<file path="src/rtl/uart_rx_controller.sv">
`default_nettype none
// uart_rx_controller: UART receive sequencer. Synchronises rx_i, samples mid-bit,
// assembles a 10-bit frame and hands the payload byte out over valid/ready.
module uart_rx_controller #(
  parameter int CLKS_PER_BIT = 868
) (
  input  logic       clk,
  input  logic       reset,
  input  logic       rx_i,
  input  logic       rx_ready_i,
  output logic [7:0] rx_data_o,
  output logic       rx_valid_o,
  output logic [9:0] frame_o,
  output logic       get_o,
  output logic       frame_err_o,
  output logic       overrun_o
);

  localparam int CNT_W = $clog2(CLKS_PER_BIT);
  localparam logic [CNT_W-1:0] HALF_LAST = CNT_W'(CLKS_PER_BIT / 2 - 1);
  localparam logic [CNT_W-1:0] BIT_LAST  = CNT_W'(CLKS_PER_BIT - 1);

  typedef enum logic [1:0] {
    IDLE  = 2'd0,
    START = 2'd1,
    DATA  = 2'd2,
    STOP  = 2'd3
  } state_t;

  state_t           state;
  logic [CNT_W-1:0] cnt;
  logic [2:0]       idx;
  logic [7:0]       shift;
  logic             sync1;
  logic             rx_s;
  logic             slot_free;

  // A byte may be loaded into the output slot when it is empty or is being consumed now.
  assign slot_free = !rx_valid_o || rx_ready_i;

  always_ff @(posedge clk or negedge reset) begin
    if (!reset) begin
      sync1 <= 1'b1;
      rx_s  <= 1'b1;
    end else begin
      sync1 <= rx_i;
      rx_s  <= sync1;
    end
  end

  always_ff @(posedge clk or negedge reset) begin
    if (!reset) begin
      state       <= IDLE;
      cnt         <= '0;
      idx         <= 3'd0;
      shift       <= 8'd0;
      rx_data_o   <= 8'd0;
      rx_valid_o  <= 1'b0;
      frame_o     <= 10'd0;
      get_o       <= 1'b0;
      frame_err_o <= 1'b0;
      overrun_o   <= 1'b0;
    end else begin
      get_o       <= 1'b0;
      frame_err_o <= 1'b0;
      overrun_o   <= 1'b0;

      if (rx_valid_o && rx_ready_i) begin
        rx_valid_o <= 1'b0;
      end

      case (state)
        IDLE: begin
          if (!rx_s) begin
            state <= START;
            cnt   <= '0;
          end
        end

        START: begin
          if (cnt == HALF_LAST) begin
            cnt   <= '0;
            idx   <= 3'd0;
            // A line that is high again at mid start bit was only a glitch.
            state <= rx_s ? IDLE : DATA;
          end else begin
            cnt <= cnt + 1'b1;
          end
        end

        DATA: begin
          if (cnt == BIT_LAST) begin
            cnt        <= '0;
            shift[idx] <= rx_s;
            if (idx == 3'd7) begin
              state <= STOP;
            end else begin
              idx <= idx + 3'd1;
            end
          end else begin
            cnt <= cnt + 1'b1;
          end
        end

        STOP: begin
          if (cnt == BIT_LAST) begin
            cnt     <= '0;
            state   <= IDLE;
            frame_o <= {rx_s, shift, 1'b0};
            get_o   <= 1'b1;
            if (!rx_s) begin
              frame_err_o <= 1'b1;
            end else if (slot_free) begin
              rx_data_o  <= shift;
              rx_valid_o <= 1'b1;
            end else begin
              overrun_o <= 1'b1;
            end
          end else begin
            cnt <= cnt + 1'b1;
          end
        end

        default: begin
          state <= IDLE;
          cnt   <= '0;
        end
      endcase
    end
  end

endmodule
`default_nettype wire

</file>
<file path="config.mk">
export PLATFORM = ihp-sg13g2
export DESIGN_NAME = uart_rx_controller
export DESIGN_NICKNAME = d
export VERILOG_FILES = /design/src/rtl/uart_rx_controller.sv
export SDC_FILE = /design/constraint.sdc
export NUM_CORES = 1
export LEC_CHECK = 0
export BUFFER_PORTS_ARGS = -buffer_cell sg13g2_buf_2
export CAP_MARGIN = 5
export CELL_PAD_IN_SITES_DETAIL_PLACEMENT = 0
export CELL_PAD_IN_SITES_GLOBAL_PLACEMENT = 1
export CORE_UTILIZATION = 47
export DETAILED_ROUTE_END_ITERATION = 10
export PLACE_DENSITY = 0.87
export SLEW_MARGIN = 25
export SYNTH_ARGS = -nofsm -noshare
export SYNTH_HDL_FRONTEND = slang
export SYNTH_SLANG_ARGS = --single-unit
</file>
<file path="constraint.sdc">
create_clock -name clk -period 1.4 [get_ports clk]
set_input_delay 0.35 -clock clk [delete_from_list [all_inputs] [get_ports clk]]
set_output_delay 0.35 -clock clk [all_outputs]
set_load 0.05 [all_outputs]
</file>
==> results of run 1 <==
## synth_stat cells
| library cell | count | area (µm²) |
|---|---|---|
| or4_1 | 3 | 43.55 |
| nand2_2 | 1 | 10.89 |
| buf_1 | 6 | 43.55 |
| or3_1 | 1 | 12.70 |
| or2_1 | 2 | 18.14 |
| mux2_1 | 25 | 453.6 |
| a221oi_1 | 2 | 29.03 |
| o21ai_1 | 10 | 90.72 |
| xnor2_1 | 7 | 101.6 |
| and2_1 | 1 | 9.072 |
| nand4_1 | 10 | 108.9 |
| and4_1 | 2 | 29.03 |
| nor4_1 | 6 | 65.32 |
| a22oi_1 | 1 | 10.85 |
| nand2_1 | 10 | 72.58 |
| tielo | 1 | 7.258 |
| nand3_1 | 8 | 72.58 |
| inv_1 | 10 | 54.43 |
| nor4_2 | 2 | 43.55 |
| a21o_1 | 3 | 38.10 |
| xor2_1 | 1 | 14.52 |
| nor3_1 | 9 | 81.65 |
| nor2b_1 | 4 | 36.29 |
| nor3_2 | 1 | 16.33 |
| nor2_1 | 12 | 87.09 |
| nand3b_1 | 3 | 38.10 |
| nand2b_1 | 2 | 18.14 |
| dfrbpq_1 | 46 | 2253 |
| a21oi_1 | 7 | 63.50 |
| buf_4 | 1 | 14.52 |
## critical path: stages (launching register included)
cell and delay, ps:
dfrbpq_1 250, nand2_1 100, or4_1 310, buf_1 150, nor4_1 190, mux2_1 190
## where the power goes
group          switching (mW)  internal, mW
clock network           0.279         0.240
registers              0.0609          1.88
logic                   0.151         0.103
## sequential cells by signal, indices dropped and copies added (netlist names)
| register | flops |
|---|---|
| cnt | 10 |
| frame_err_o | 1 |
| frame_o | 9 |
| get_o | 1 |
| idx | 3 |
| overrun_o | 1 |
| rx_data_o | 8 |
| rx_s | 1 |
| rx_valid_o | 1 |
| shift | 8 |
| state | 2 |
| sync1 | 1 |
## area by class of cell
type                            count  area, µm²
Fill cell                         423       3493
Sequential cell                    46       2253
Inverter                           10      54.43
Clock buffer                        9      130.6
Tie cell                            1      7.258
Clock inverter                      2      10.89
Multi-Input combinational cell    133       1566
Timing Repair Buffer               50      413.7
## layout by cell type, fill, tap and decap left out, drive strengths merged, types with 4 or more instances in the layout
| cell type | instances |
|---|---|
| a21oi | 7 |
| o21ai | 10 |
| nor2 | 12 |
| nor4 | 8 |
| mux2 | 25 |
| nand3 | 8 |
| nor3 | 10 |
| nand2 | 11 |
| inv | 12 |
| nor2b | 4 |
| buf | 59 |
| xnor2 | 7 |
| nand4 | 10 |
| dfrbpq | 46 |
## per-stage QoR
stage | hold WS (ps) | total power, mW | cell area (µm²)
after detailed placement | 184.2 | 2.219 | 4295
after floorplan | 183.6 | 2.125 | 3939
after global routing | 179.5 | 2.816 | 4436
after global placement | 184.8 | 2.210 | 4295
final | 194.4 | 2.718 | 4436
after CTS | 198.4 | 2.724 | 4436
## worst paths after layout
check	from	end	slack [ps]	depth (start not counted)
setup / recovery	cnt[0]$_DFFE_PN0P_	shift[6]$_DFFE_PN0P_	100	5
hold / removal	sync1$_DFF_PN1_	rx_s$_DFF_PN1_	190	0
setup reg to reg	cnt[0]$_DFFE_PN0P_	shift[6]$_DFFE_PN0P_	100	5
hold reg to reg	sync1$_DFF_PN1_	rx_s$_DFF_PN1_	190	0
max in group asynchronous	reset	frame_o[6]$_DFFE_PN0P_	670	3
min in group asynchronous	reset	state[1]$_DFFE_PN0P_	360	1
## kinds of logic (layout without fill, tap and decap cells)
group,count (synthesis),in the layout
other,1,1
AND/OR/NAND/NOR,77,77
multiplexers,25,25
flip-flops,46,46
buffers and inverters,17,71
AO/OA/AOI/OAI,23,23
XOR/XNOR,8,8
## routing by layer
| metal | share of wire [%] | track usage, % |
|---|---|---|
| Metal2 | 54 | 14.72 |
| Metal3 | 45 | 9.493 |
| Metal4 | 0.87 | 0 |
| Metal5 | 0 | 0 |
==> metrics.md, run 1 <==
| Metric | Value |
|---|---|
| Outcome | `complete, no violations` |
| Worst slack at placement | `roughly 130 ps` |
| Wirelength per Cell | `between 20 and 30 µm` |
| Worst Path Arrival | `about 1400 ps` |
| Metal4 WL post-DR | `between 50 and 60 µm` |
| Mapped Cells | `between 150 and 200` |
| Port Buffers | `24` |
| Area Overhead vs Synth | `12.62%` |
| FMAX | `~770 MHz` |
| CP startpoint kind | `register` |
| I/O pins | `26` |
| DR iter-0 viols | `between 100 and 150` |
| CTS root buffer | `buf_4` |
| Placer Congestion | `around 0.47` |
| Largest family of logic cells by synthesized area | `simple AND/OR/NAND/NOR gates` |
| Kind of critical path | `reg2reg` |
| Via count | `~1.6k` |
| Core area | `7929 µm²` |
| Library cells used by synthesis | `30` |
| Die area | `roughly 16000 µm²` |
| Row Count | `23` |
| Proportion of layout cells with a drive suffix above 1 | `about 16%` |
| Crit. End Element | `register` |
| Initial antenna violation count | `0` |
| Tap Count | `0` |
| Final setup vio count | `0` |
| Die W | `126.5 µm` |
| Metal3 wire length | `2888 µm` |
| LEAKAGE | `238.5 nW` |
| Post-DP HPWL | `~5000 µm` |
| Final setup margin | `101.0 ps` |
| Routed WL | `between 6000 and 7000 µm` |
| Hold Violations, Final | `0` |
| Post-CTS Setup Inserts | `0` |
| Cts bufs inserted | `9` |
| Hold Path Class | `reg2reg` |
| CTS clk-pin slew, worst paths | `around 50 ps` |
| Die height | `~130 µm` |
| Slew @ Worst Pin | `about 290 ps` |
| Placed insts | `240` |
| First-pass GRT wire length | `10310 µm` |
| Fin crit share | `roughly 93%` |
| Clock Skew | `between 6 and 7 ps` |
| Compound-cell area share of the yosys netlist | `roughly 5.9%` |
| Synth Net Count | `between 200 and 250` |
| Final Non-Filler Cells | `251` |
| Pwr dens | `between 600 and 700 nW/µm²` |
| Vias in the first global route | `about 1.7k` |
| Syn Area/Cell | `roughly 20 µm²` |
| Grt ovf | `0` |
| RSZ-0062 raised after global routing | `no` |
| Post-layout util | `between 50% and 60%` |
| Post-route ant nets | `0` |
| Worst endpoint required time | `between 1500 and 2000 ps` |
| TNS Setup | `0 ps` |
| Vias per cell | `between 6 and 7` |
| #FFs+latches synth | `46` |
| Slew Limit Fails | `0` |
| Xor and xnor area share after synthesis | `under 10%` |
| Post-cts resize count | `0` |
| # hold bufs at CTS | `0` |
| Synthesized-area fraction occupied by and/or/nand/nor cells | `19.39%` |
| YS warnings | `1` |
| Max IR drop VDD | `~5000 µV` |
| Total Routing Usage GR | `5.901%` |
| Max-cap violations | `0` |
| CTS Sinks | `46` |
| Slew headroom | `88.47%` |
| Register area share after synthesis | `57.21%` |
| H-tree levels | `3` |
| Mapped Area | `roughly 4000 µm²` |
| Max-fanout violation count | `0` |
| Ant diodes | `0` |
| Clock Tree Buf Depth | `2` |
| Initial Util | `between 40% and 50%` |
| Drt drc | `0` |
| WL Metal2 | `roughly 3500 µm` |
| Fin crit period | `around 1300 ps` |
| CP max FO | `8` |
| Drt pass-1 iters | `4` |
| Worst-Skew Late Latency | `230 ps` |
| Final Net Count | `255` |
| Largest net degree at the start of global routing | `9` |
| CTS tree | `built` |
| Multiplexer share of the synthesized area | `11.52%` |
(Power assumes the default switching activity.)
==> inputs of run 2 (changes only) <==
Settings changed: ABC_AREA set to 1, CORE_UTILIZATION 47 to 46, PLACE_DENSITY 0.87 to 0.88.
==> metrics.md, run 2 <==
| Metric | Value |
|---|---|
| TNS Setup | `0 ps (unchanged)` |
| #FFs+latches synth | `46 (unchanged)` |
| Worst endpoint required time | `1510 ps (about the same)` |
| Vias per cell | `5.543 (-13%)` |
| LEAKAGE | `244.7 nW (+2.6%)` |
| Hold_sp | `sync1$_DFF_PN1_` |
| Die height | `126.5 µm (about the same)` |
| Synth area leaders | `dfrbpq_1 59%, nand2_1 10%, nor2_1 4.5%` |
| Total Routing Usage GR | `5.199% (-0.70 points)` |
| Fin crit share | `83.95% (-8.8 points)` |
| Switching Fraction | `20.07% (+2.0 points)` |
| Kind of critical path | `reg2reg` |
| Cts bufs inserted | `9 (unchanged)` |
| Crit. End Element | `register` |
| Routed WL | `5546 µm (-14%)` |
| I/O pins | `26 (unchanged)` |
| Reg-to-reg startpoint | `cnt[5]$_DFFE_PN0P_` |
| Library cells used by synthesis | `24 (-20%)` |
| Clock Skew | `5.599 ps (-0.5328 ps)` |
| Initial antenna violation count | `0 (unchanged)` |
| Multiplexer share of the synthesized area | `3.770% (-7.7 points)` |
| Mapped Area | `3850 µm² (-2.3%)` |
| Clock Tree Buf Depth | `2 (unchanged)` |
| CTS Sinks | `46 (unchanged)` |
| Hold Violations, Final | `0 (unchanged)` |
| Biggest register | `cnt` |
| Slew Limit Fails | `0 (unchanged)` |
| Wirelength per Cell | `20.09 µm (-22%)` |
| Tap Count | `0 (unchanged)` |
| Worst slack at placement | `244.2 ps (+117.8 ps)` |
| Die W | `126.5 µm (about the same)` |
| CP startpoint kind | `register` |
| Worst Path Arrival | `1280 ps (-140 ps)` |
| Hold slack | `196.2 ps (+1.737 ps)` |
| CTS clk-pin slew, worst paths | `50 ps (about the same)` |
| Outcome | `complete, no violations` |
| CP cell instances | `nand2_2 > nor2_1 > nand3_1 > nor2_2 > buf_1 > nand4_1 > nand2_1` |
| Row Count | `23 (unchanged)` |
| Synth Net Count | `236 (+17%)` |
| Count leader, synth | `nand2_1` |
| DR iter-0 viols | `48 (-54%)` |
| Worst Reg-to-Reg Cells | `7 (+2)` |
| Fin crit period | `1175 ps (-123.7 ps)` |
| Synthesized-area fraction occupied by and/or/nand/nor cells | `28.18% (+8.8 points)` |
| # hold bufs at CTS | `0 (unchanged)` |
| Reg power frac | `68.6% (-3.0 points)` |
| Share of the synthesized area in the top cell type | `58.53% (+1.3 points)` |
| Max stage delay on crit path | `230 ps (-80 ps)` |
| Post-cts resize count | `0 (unchanged)` |
| Syn Area/Cell | `16.60 µm² (-17%)` |
| Metal3 wire length | `2639 µm (-8.6%)` |
| Hold Path Class | `reg2reg` |
| P_int | `2.247 mW (+0.88%)` |
| Mapped Cells | `232 (+18%)` |
| Worst path buffer plus inverter count | `1 (unchanged)` |
| Worst reg2reg setup slack | `220 ps (+120 ps)` |
| Initial Util | `48.56% (-1.1 points)` |
| Area Overhead vs Synth | `11.31%` |
| RSZ-0062 raised after global routing | `no` |
| Slew headroom | `90.74% (+2.3 points)` |
| Slowest cell on the critical path | `dfrbpq_1` |
| Setup crit start | `cnt[5]$_DFFE_PN0P_` |
| Largest net degree at the start of global routing | `9 (unchanged)` |
| Slew @ Worst Pin | `232.3 ps (-56.82 ps)` |
| Xor and xnor area share after synthesis | `1.131% (-1.8 points)` |
| Compound-cell area share of the yosys netlist | `3.109% (-2.8 points)` |
| Combined area of the multi-input logic cells | `1393 µm² (-11%)` |
| Post-CTS Setup Inserts | `0 (unchanged)` |
| Max FFs per register | `10 (unchanged)` |
| Post-synth top area cell | `dfrbpq_1` |
| Grt ovf | `0 (unchanged)` |
| Comb pwr share | `13.1% (+3.7 points)` |
| Pwr Total | `2.812 mW (+3.5%)` |
| Post-route ant nets | `0 (unchanged)` |
| CP max FO | `8 (unchanged)` |
| Area occupied by registers | `2253 µm² (unchanged)` |
| WP depth | `7 (+2)` |
| Top_reg_cell synth | `dfrbpq_1` |
| Biggest regs | `cnt (10), frame_o (9)` |
| Worst-Skew Late Latency | `230 ps (about the same)` |
| CTS root buffer | `buf_4` |
| Clk network pwr share | `18.2% (-0.9 points)` |
| Drt drc | `0 (unchanged)` |
| Commonest non-fill, non-tap cell in the layout | `nand2_1` |
| Placer Congestion | `0.4666 (about the same)` |
| Post-DP HPWL | `4292 µm (-14%)` |
| First-pass GRT wire length | `9129 µm (-11%)` |
| Drt pass-1 iters | `4 (unchanged)` |
| Via count | `1530 (-4.1%)` |
| Proportion of layout cells with a drive suffix above 1 | `16.30% (-0.030 points)` |
| CTS tree | `built` |
| Max-fanout violation count | `0 (unchanged)` |
| Final setup vio count | `0 (unchanged)` |
| Die area | `16000 µm² (about the same)` |
| Largest family of logic cells by synthesized area | `simple AND/OR/NAND/NOR gates` |
| RR Endpoint | `rx_data_o[1]$_DFFE_PN0P_` |
| Register area share after synthesis | `58.53% (+1.3 points)` |
| Crit path capture | `rx_data_o[1]$_DFFE_PN0P_` |
| Filler cells | `453 (+7.1%)` |
| H-tree levels | `3 (unchanged)` |
| Ant diodes | `0 (unchanged)` |
| Most frequent cells in the layout | `55 x nand2_1, 46 x dfrbpq_1, 28 x inv_1` |
| Delay-heaviest family, CP | `simple AND/OR/NAND/NOR gates` |
| Synth cell count leaders | `55 x nand2_1, 46 x dfrbpq_1, 26 x inv_1, 24 x nor2_1, 14 x nand3_1` |
| Post-layout util | `54.05% (-1.9 points)` |
| Pwr dens | `656.2 nW/µm² (+7.1%)` |
| Port Buffers | `24 (unchanged)` |
| YS warnings | `1 (unchanged)` |
| Core area | `7929 µm² (unchanged)` |
| Vias in the first global route | `1598 (-4.2%)` |
| FMAX | `850.9 MHz (+11%)` |
| Final setup margin | `224.7 ps (+123.7 ps)` |
| Max-cap violations | `0 (unchanged)` |
| Sw power | `0.5644 mW (+15%)` |
| Max IR drop VDD | `5679 µV (+11%)` |
| Final Net Count | `280 (+9.8%)` |
| Metal4 WL post-DR | `23 µm (-59%)` |
| WL Metal2 | `2882 µm (-18%)` |
[run 2: cells by family after synthesis]
| group | Yosys count |
|---|---|
| AO/OA/AOI/OAI | 13 |
| multiplexers | 8 |
| AND/OR/NAND/NOR | 129 |
| buffers and inverters | 32 |
| XOR/XNOR | 3 |
| flip-flops | 46 |
| other | 1 |
[run 2: metrics by stage]
step,std cells,cell area [µm²]
3_3_place_gp,265,4144
2_1_floorplan,232,3850
5_1_grt,276,4286
6_report,276,4286
4_1_cts,276,4286
3_5_place_dp,265,4144
[run 2: power by group through the flow]
stage          logic, mW  registers (mW)  clock network (mW)
3_5_place_dp       0.363            1.95                   0
5_1_grt            0.417            1.94               0.576
4_1_cts            0.370            1.93               0.528
3_3_place_gp       0.361            1.95                   0
2_1_floorplan      0.271            1.94                   0
6_report           0.370            1.93               0.513
[run 2: cell type report]
cell class                 count  share of cell area, %
sequential                    46                  52.58
multi-input combinational    153                  32.51
timing repair buffer          39                  8.129
inverter                      26                  3.302
clock buffer                   9                  3.048
clock inverter                 2                 0.2540
tie                            1                 0.1693
[run 2: how the worst min path moves through the flow]
stage	end	slack (ps)	depth (start not counted)
floorplan	rx_s$_DFF_PN1_	180	0
global placement	rx_s$_DFF_PN1_	180	0
detailed placement	rx_s$_DFF_PN1_	180	0
CTS	rx_s$_DFF_PN1_	200	0
global route	sync1$_DFF_PN1_	200	2
finish	rx_s$_DFF_PN1_	200	0
[run 2: routing by layer]
metal   global-route usage (%)  part of all wire [%]  up-vias
Metal2                   12.23                    52      652
Metal1                       -                     -      869
Metal3                   8.919                    48        9
Metal5                       0                     0        -
Metal4                       0                  0.41        0
==> inputs of run 3 (changes only) <==
Settings changed: CORE_UTILIZATION 46 to 41, PLACE_DENSITY 0.88 to 0.83.
Clock period 1.4 ns to 1 ns, I/O delays scaled along.
==> metrics.md, run 3 (synthesized netlist as in run 2, its figures left out) <==
| Metric | Value |
|---|---|
| Filler cells | `530 (+17%)` |
| Commonest non-fill, non-tap cell in the layout | `buf_1` |
| Hold Violations, Final | `0 (unchanged)` |
| Worst Path Arrival | `1190 ps (-90 ps)` |
| CTS root buffer | `buf_4` |
| Row Count | `25 (+8.7%)` |
| Drt drc | `0 (unchanged)` |
| Placer Congestion | `0.4456 (-4.5%)` |
| Final Net Count | `325 (+16%)` |
| Placed insts | `303 (+14%)` |
| Largest net degree at the start of global routing | `9 (unchanged)` |
| Initial antenna violation count | `0 (unchanged)` |
| Biggest register | `cnt` |
| Most frequent cells in the layout | `43 x buf_1, 41 x buf_2, 39 x nand2_1, 39 x dfrbpq_1, 24 x inv_1` |
| Routed WL | `6501 µm (+17%)` |
| I/O pins | `26 (unchanged)` |
| Vias per cell | `5.356 (-3.4%)` |
| DR iter-0 viols | `91 (+90%)` |
| Wirelength per Cell | `19.94 µm (-0.76%)` |
| Port Buffers | `24 (unchanged)` |
| Kind of critical path | `reg2reg` |
| Worst-Skew Late Latency | `230 ps (about the same)` |
| Failing checks | `setup timing` |
| Fin crit period | `1089 ps (-86.47 ps)` |
| CTS tree | `built` |
| Worst slack at placement | `-82.07 ps (-326.3 ps)` |
| Initial Util | `42.23% (-6.3 points)` |
| CTS clk-pin slew, worst paths | `50 ps (about the same)` |
| FMAX | `918.4 MHz (+7.9%)` |
| Sw power | `0.8593 mW (+52%)` |
| Worst reg2reg setup slack | `-90 ps (-310 ps)` |
| Final setup vio count | `32 (+32)` |
| Area Overhead vs Synth | `26.77%` |
| Final Non-Filler Cells | `326 (+18%)` |
| Slew @ Worst Pin | `205.1 ps (-27.13 ps)` |
| Switching Fraction | `20.63% (+0.56 points)` |
| Max-cap violations | `0 (unchanged)` |
| Total Routing Usage GR | `5.211% (+0.012 points)` |
| Max IR drop VDD | `4768 µV (-16%)` |
| DP Area | `4463 µm² (+7.7%)` |
| Crit. End Element | `register` |
| RSZ-0062 raised after global routing | `yes` |
| First-pass GRT wire length | `10170 µm (+11%)` |
| Drt pass-1 iters | `4 (unchanged)` |
| CP startpoint kind | `register` |
| Finished Cell Area | `4881 µm² (+14%)` |
| Tap Count | `0 (unchanged)` |
| Die area | `17400 µm² (+8.8%)` |
| Max FFs per register | `10 (unchanged)` |
| Max-fanout violation count | `0 (unchanged)` |
| Comb pwr share | `16.3% (+3.2 points)` |
| Slew headroom | `91.82% (+1.1 points)` |
| Via count | `1746 (+14%)` |
| Reg power frac | `64.8% (-3.8 points)` |
| Proportion of layout cells with a drive suffix above 1 | `31.90% (+16 points)` |
| Hold Path Class | `in2reg` |
| H-tree levels | `3 (unchanged)` |
| Cts bufs inserted | `9 (unchanged)` |
| TNS Setup | `-1259 ps (-1259 ps)` |
| Fin crit share | `108.9% (+25 points)` |
| Die height | `131.9 µm (+4.3%)` |
| LEAKAGE | `285.4 nW (+17%)` |
| CTS Sinks | `46 (unchanged)` |
| Biggest regs | `cnt (10), frame_o (9)` |
| CP max FO | `8 (unchanged)` |
| Final setup margin | `-88.82 ps (-313.5 ps)` |
| Grt ovf | `0 (unchanged)` |
| Outcome | `complete, but fails checks` |
| Ant diodes | `0 (unchanged)` |
| # hold bufs at CTS | `0 (unchanged)` |
| Slew Limit Fails | `0 (unchanged)` |
| Core area | `9117 µm² (+15%)` |
| Clock Tree Buf Depth | `2 (unchanged)` |
| Hold slack | `124.3 ps (-71.82 ps)` |
| Post-route ant nets | `0 (unchanged)` |
| P_int | `3.305 mW (+47%)` |
| Vias in the first global route | `1763 (+10%)` |
| Clock Skew | `6.756 ps (+1.157 ps)` |
| Pwr dens | `853.2 nW/µm² (+30%)` |
| Clk network pwr share | `19.0% (+0.8 points)` |
| Worst endpoint required time | `1100 ps (-410 ps)` |
| Die W | `131.9 µm (+4.3%)` |
| Post-DP HPWL | `4777 µm (+11%)` |
==> run 3: final cells by class <==
| cell class | instances | area, µm² | share of cell area, % |
|---|---|---|---|
| multi-input cells | 153 | 1515 | 31.04 |
| clock buffers | 14 | 166.9 | 3.420 |
| inverters | 26 | 148.8 | 3.048 |
| repair buffers | 84 | 765.7 | 15.69 |
| flip-flops and latches | 46 | 2266 | 46.43 |
| clock inverters | 2 | 10.89 | 0.2230 |
| tie cells | 1 | 7.258 | 0.1487 |
==> run 3: power groups by stage <==
stage	Clock (mW)	Combinational [mW]	Sequential (mW)
4_1_cts	0.812	0.622	2.68
3_3_place_gp	0	0.590	2.71
2_1_floorplan	0	0.379	2.72
6_report	0.790	0.678	2.70
3_5_place_dp	0	0.590	2.72
5_1_grt	0.880	0.754	2.70
==> run 3: metrics by stage <==
step	total power [mW]	utilization [%]
after global placement	3.302	48.96
after detailed placement	3.305	48.96
final	4.164	53.53
after CTS	4.117	51.56
after global routing	4.336	53.53
after floorplan	3.096	-
==> run 3: layer usage <==
layer	wire (µm)	vias up	track usage (%)
Metal1	-	969	-
Metal2	3533	742	12.79
Metal3	2774	35	8.496
Metal4	193	0	0.08132
Metal5	0	-	0
==> run 3: worst max-delay path, cell delays in order, from the launching register on <==
cell	delay, ps
dfrbpq_2	200
nand2_2	70
nor2_2	70
nand3_1	130
nor2_2	140
nand3_1	140
buf_8	120
nand2_2	40
nand2_1	70
==> run 3: repair_timing <==
| action | 4_1_cts | 5_1_grt |
|---|---|---|
| gates resized for setup | 14 | 37 |
| endpoints found under the setup margin | 38 | 41 |
| setup buffers | 2 | 6 |
| pin swaps | 5 | 12 |
==> run 3: path summary, 6_finish.rpt <==
path | startpoint | to | depth (start not counted)
min | rx_i | sync1$_DFF_PN1_ | 2
min reg2reg | sync1$_DFF_PN1_ | rx_s$_DFF_PN1_ | 0
max reg2reg | cnt[1]$_DFFE_PN0P_ | rx_data_o[6]$_DFFE_PN0P_ | 8
max in group asynchronous | reset | shift[4]$_DFFE_PN0P_ | 3
min in group asynchronous | reset | cnt[9]$_DFFE_PN0P_ | 2
max | cnt[1]$_DFFE_PN0P_ | rx_data_o[6]$_DFFE_PN0P_ | 8
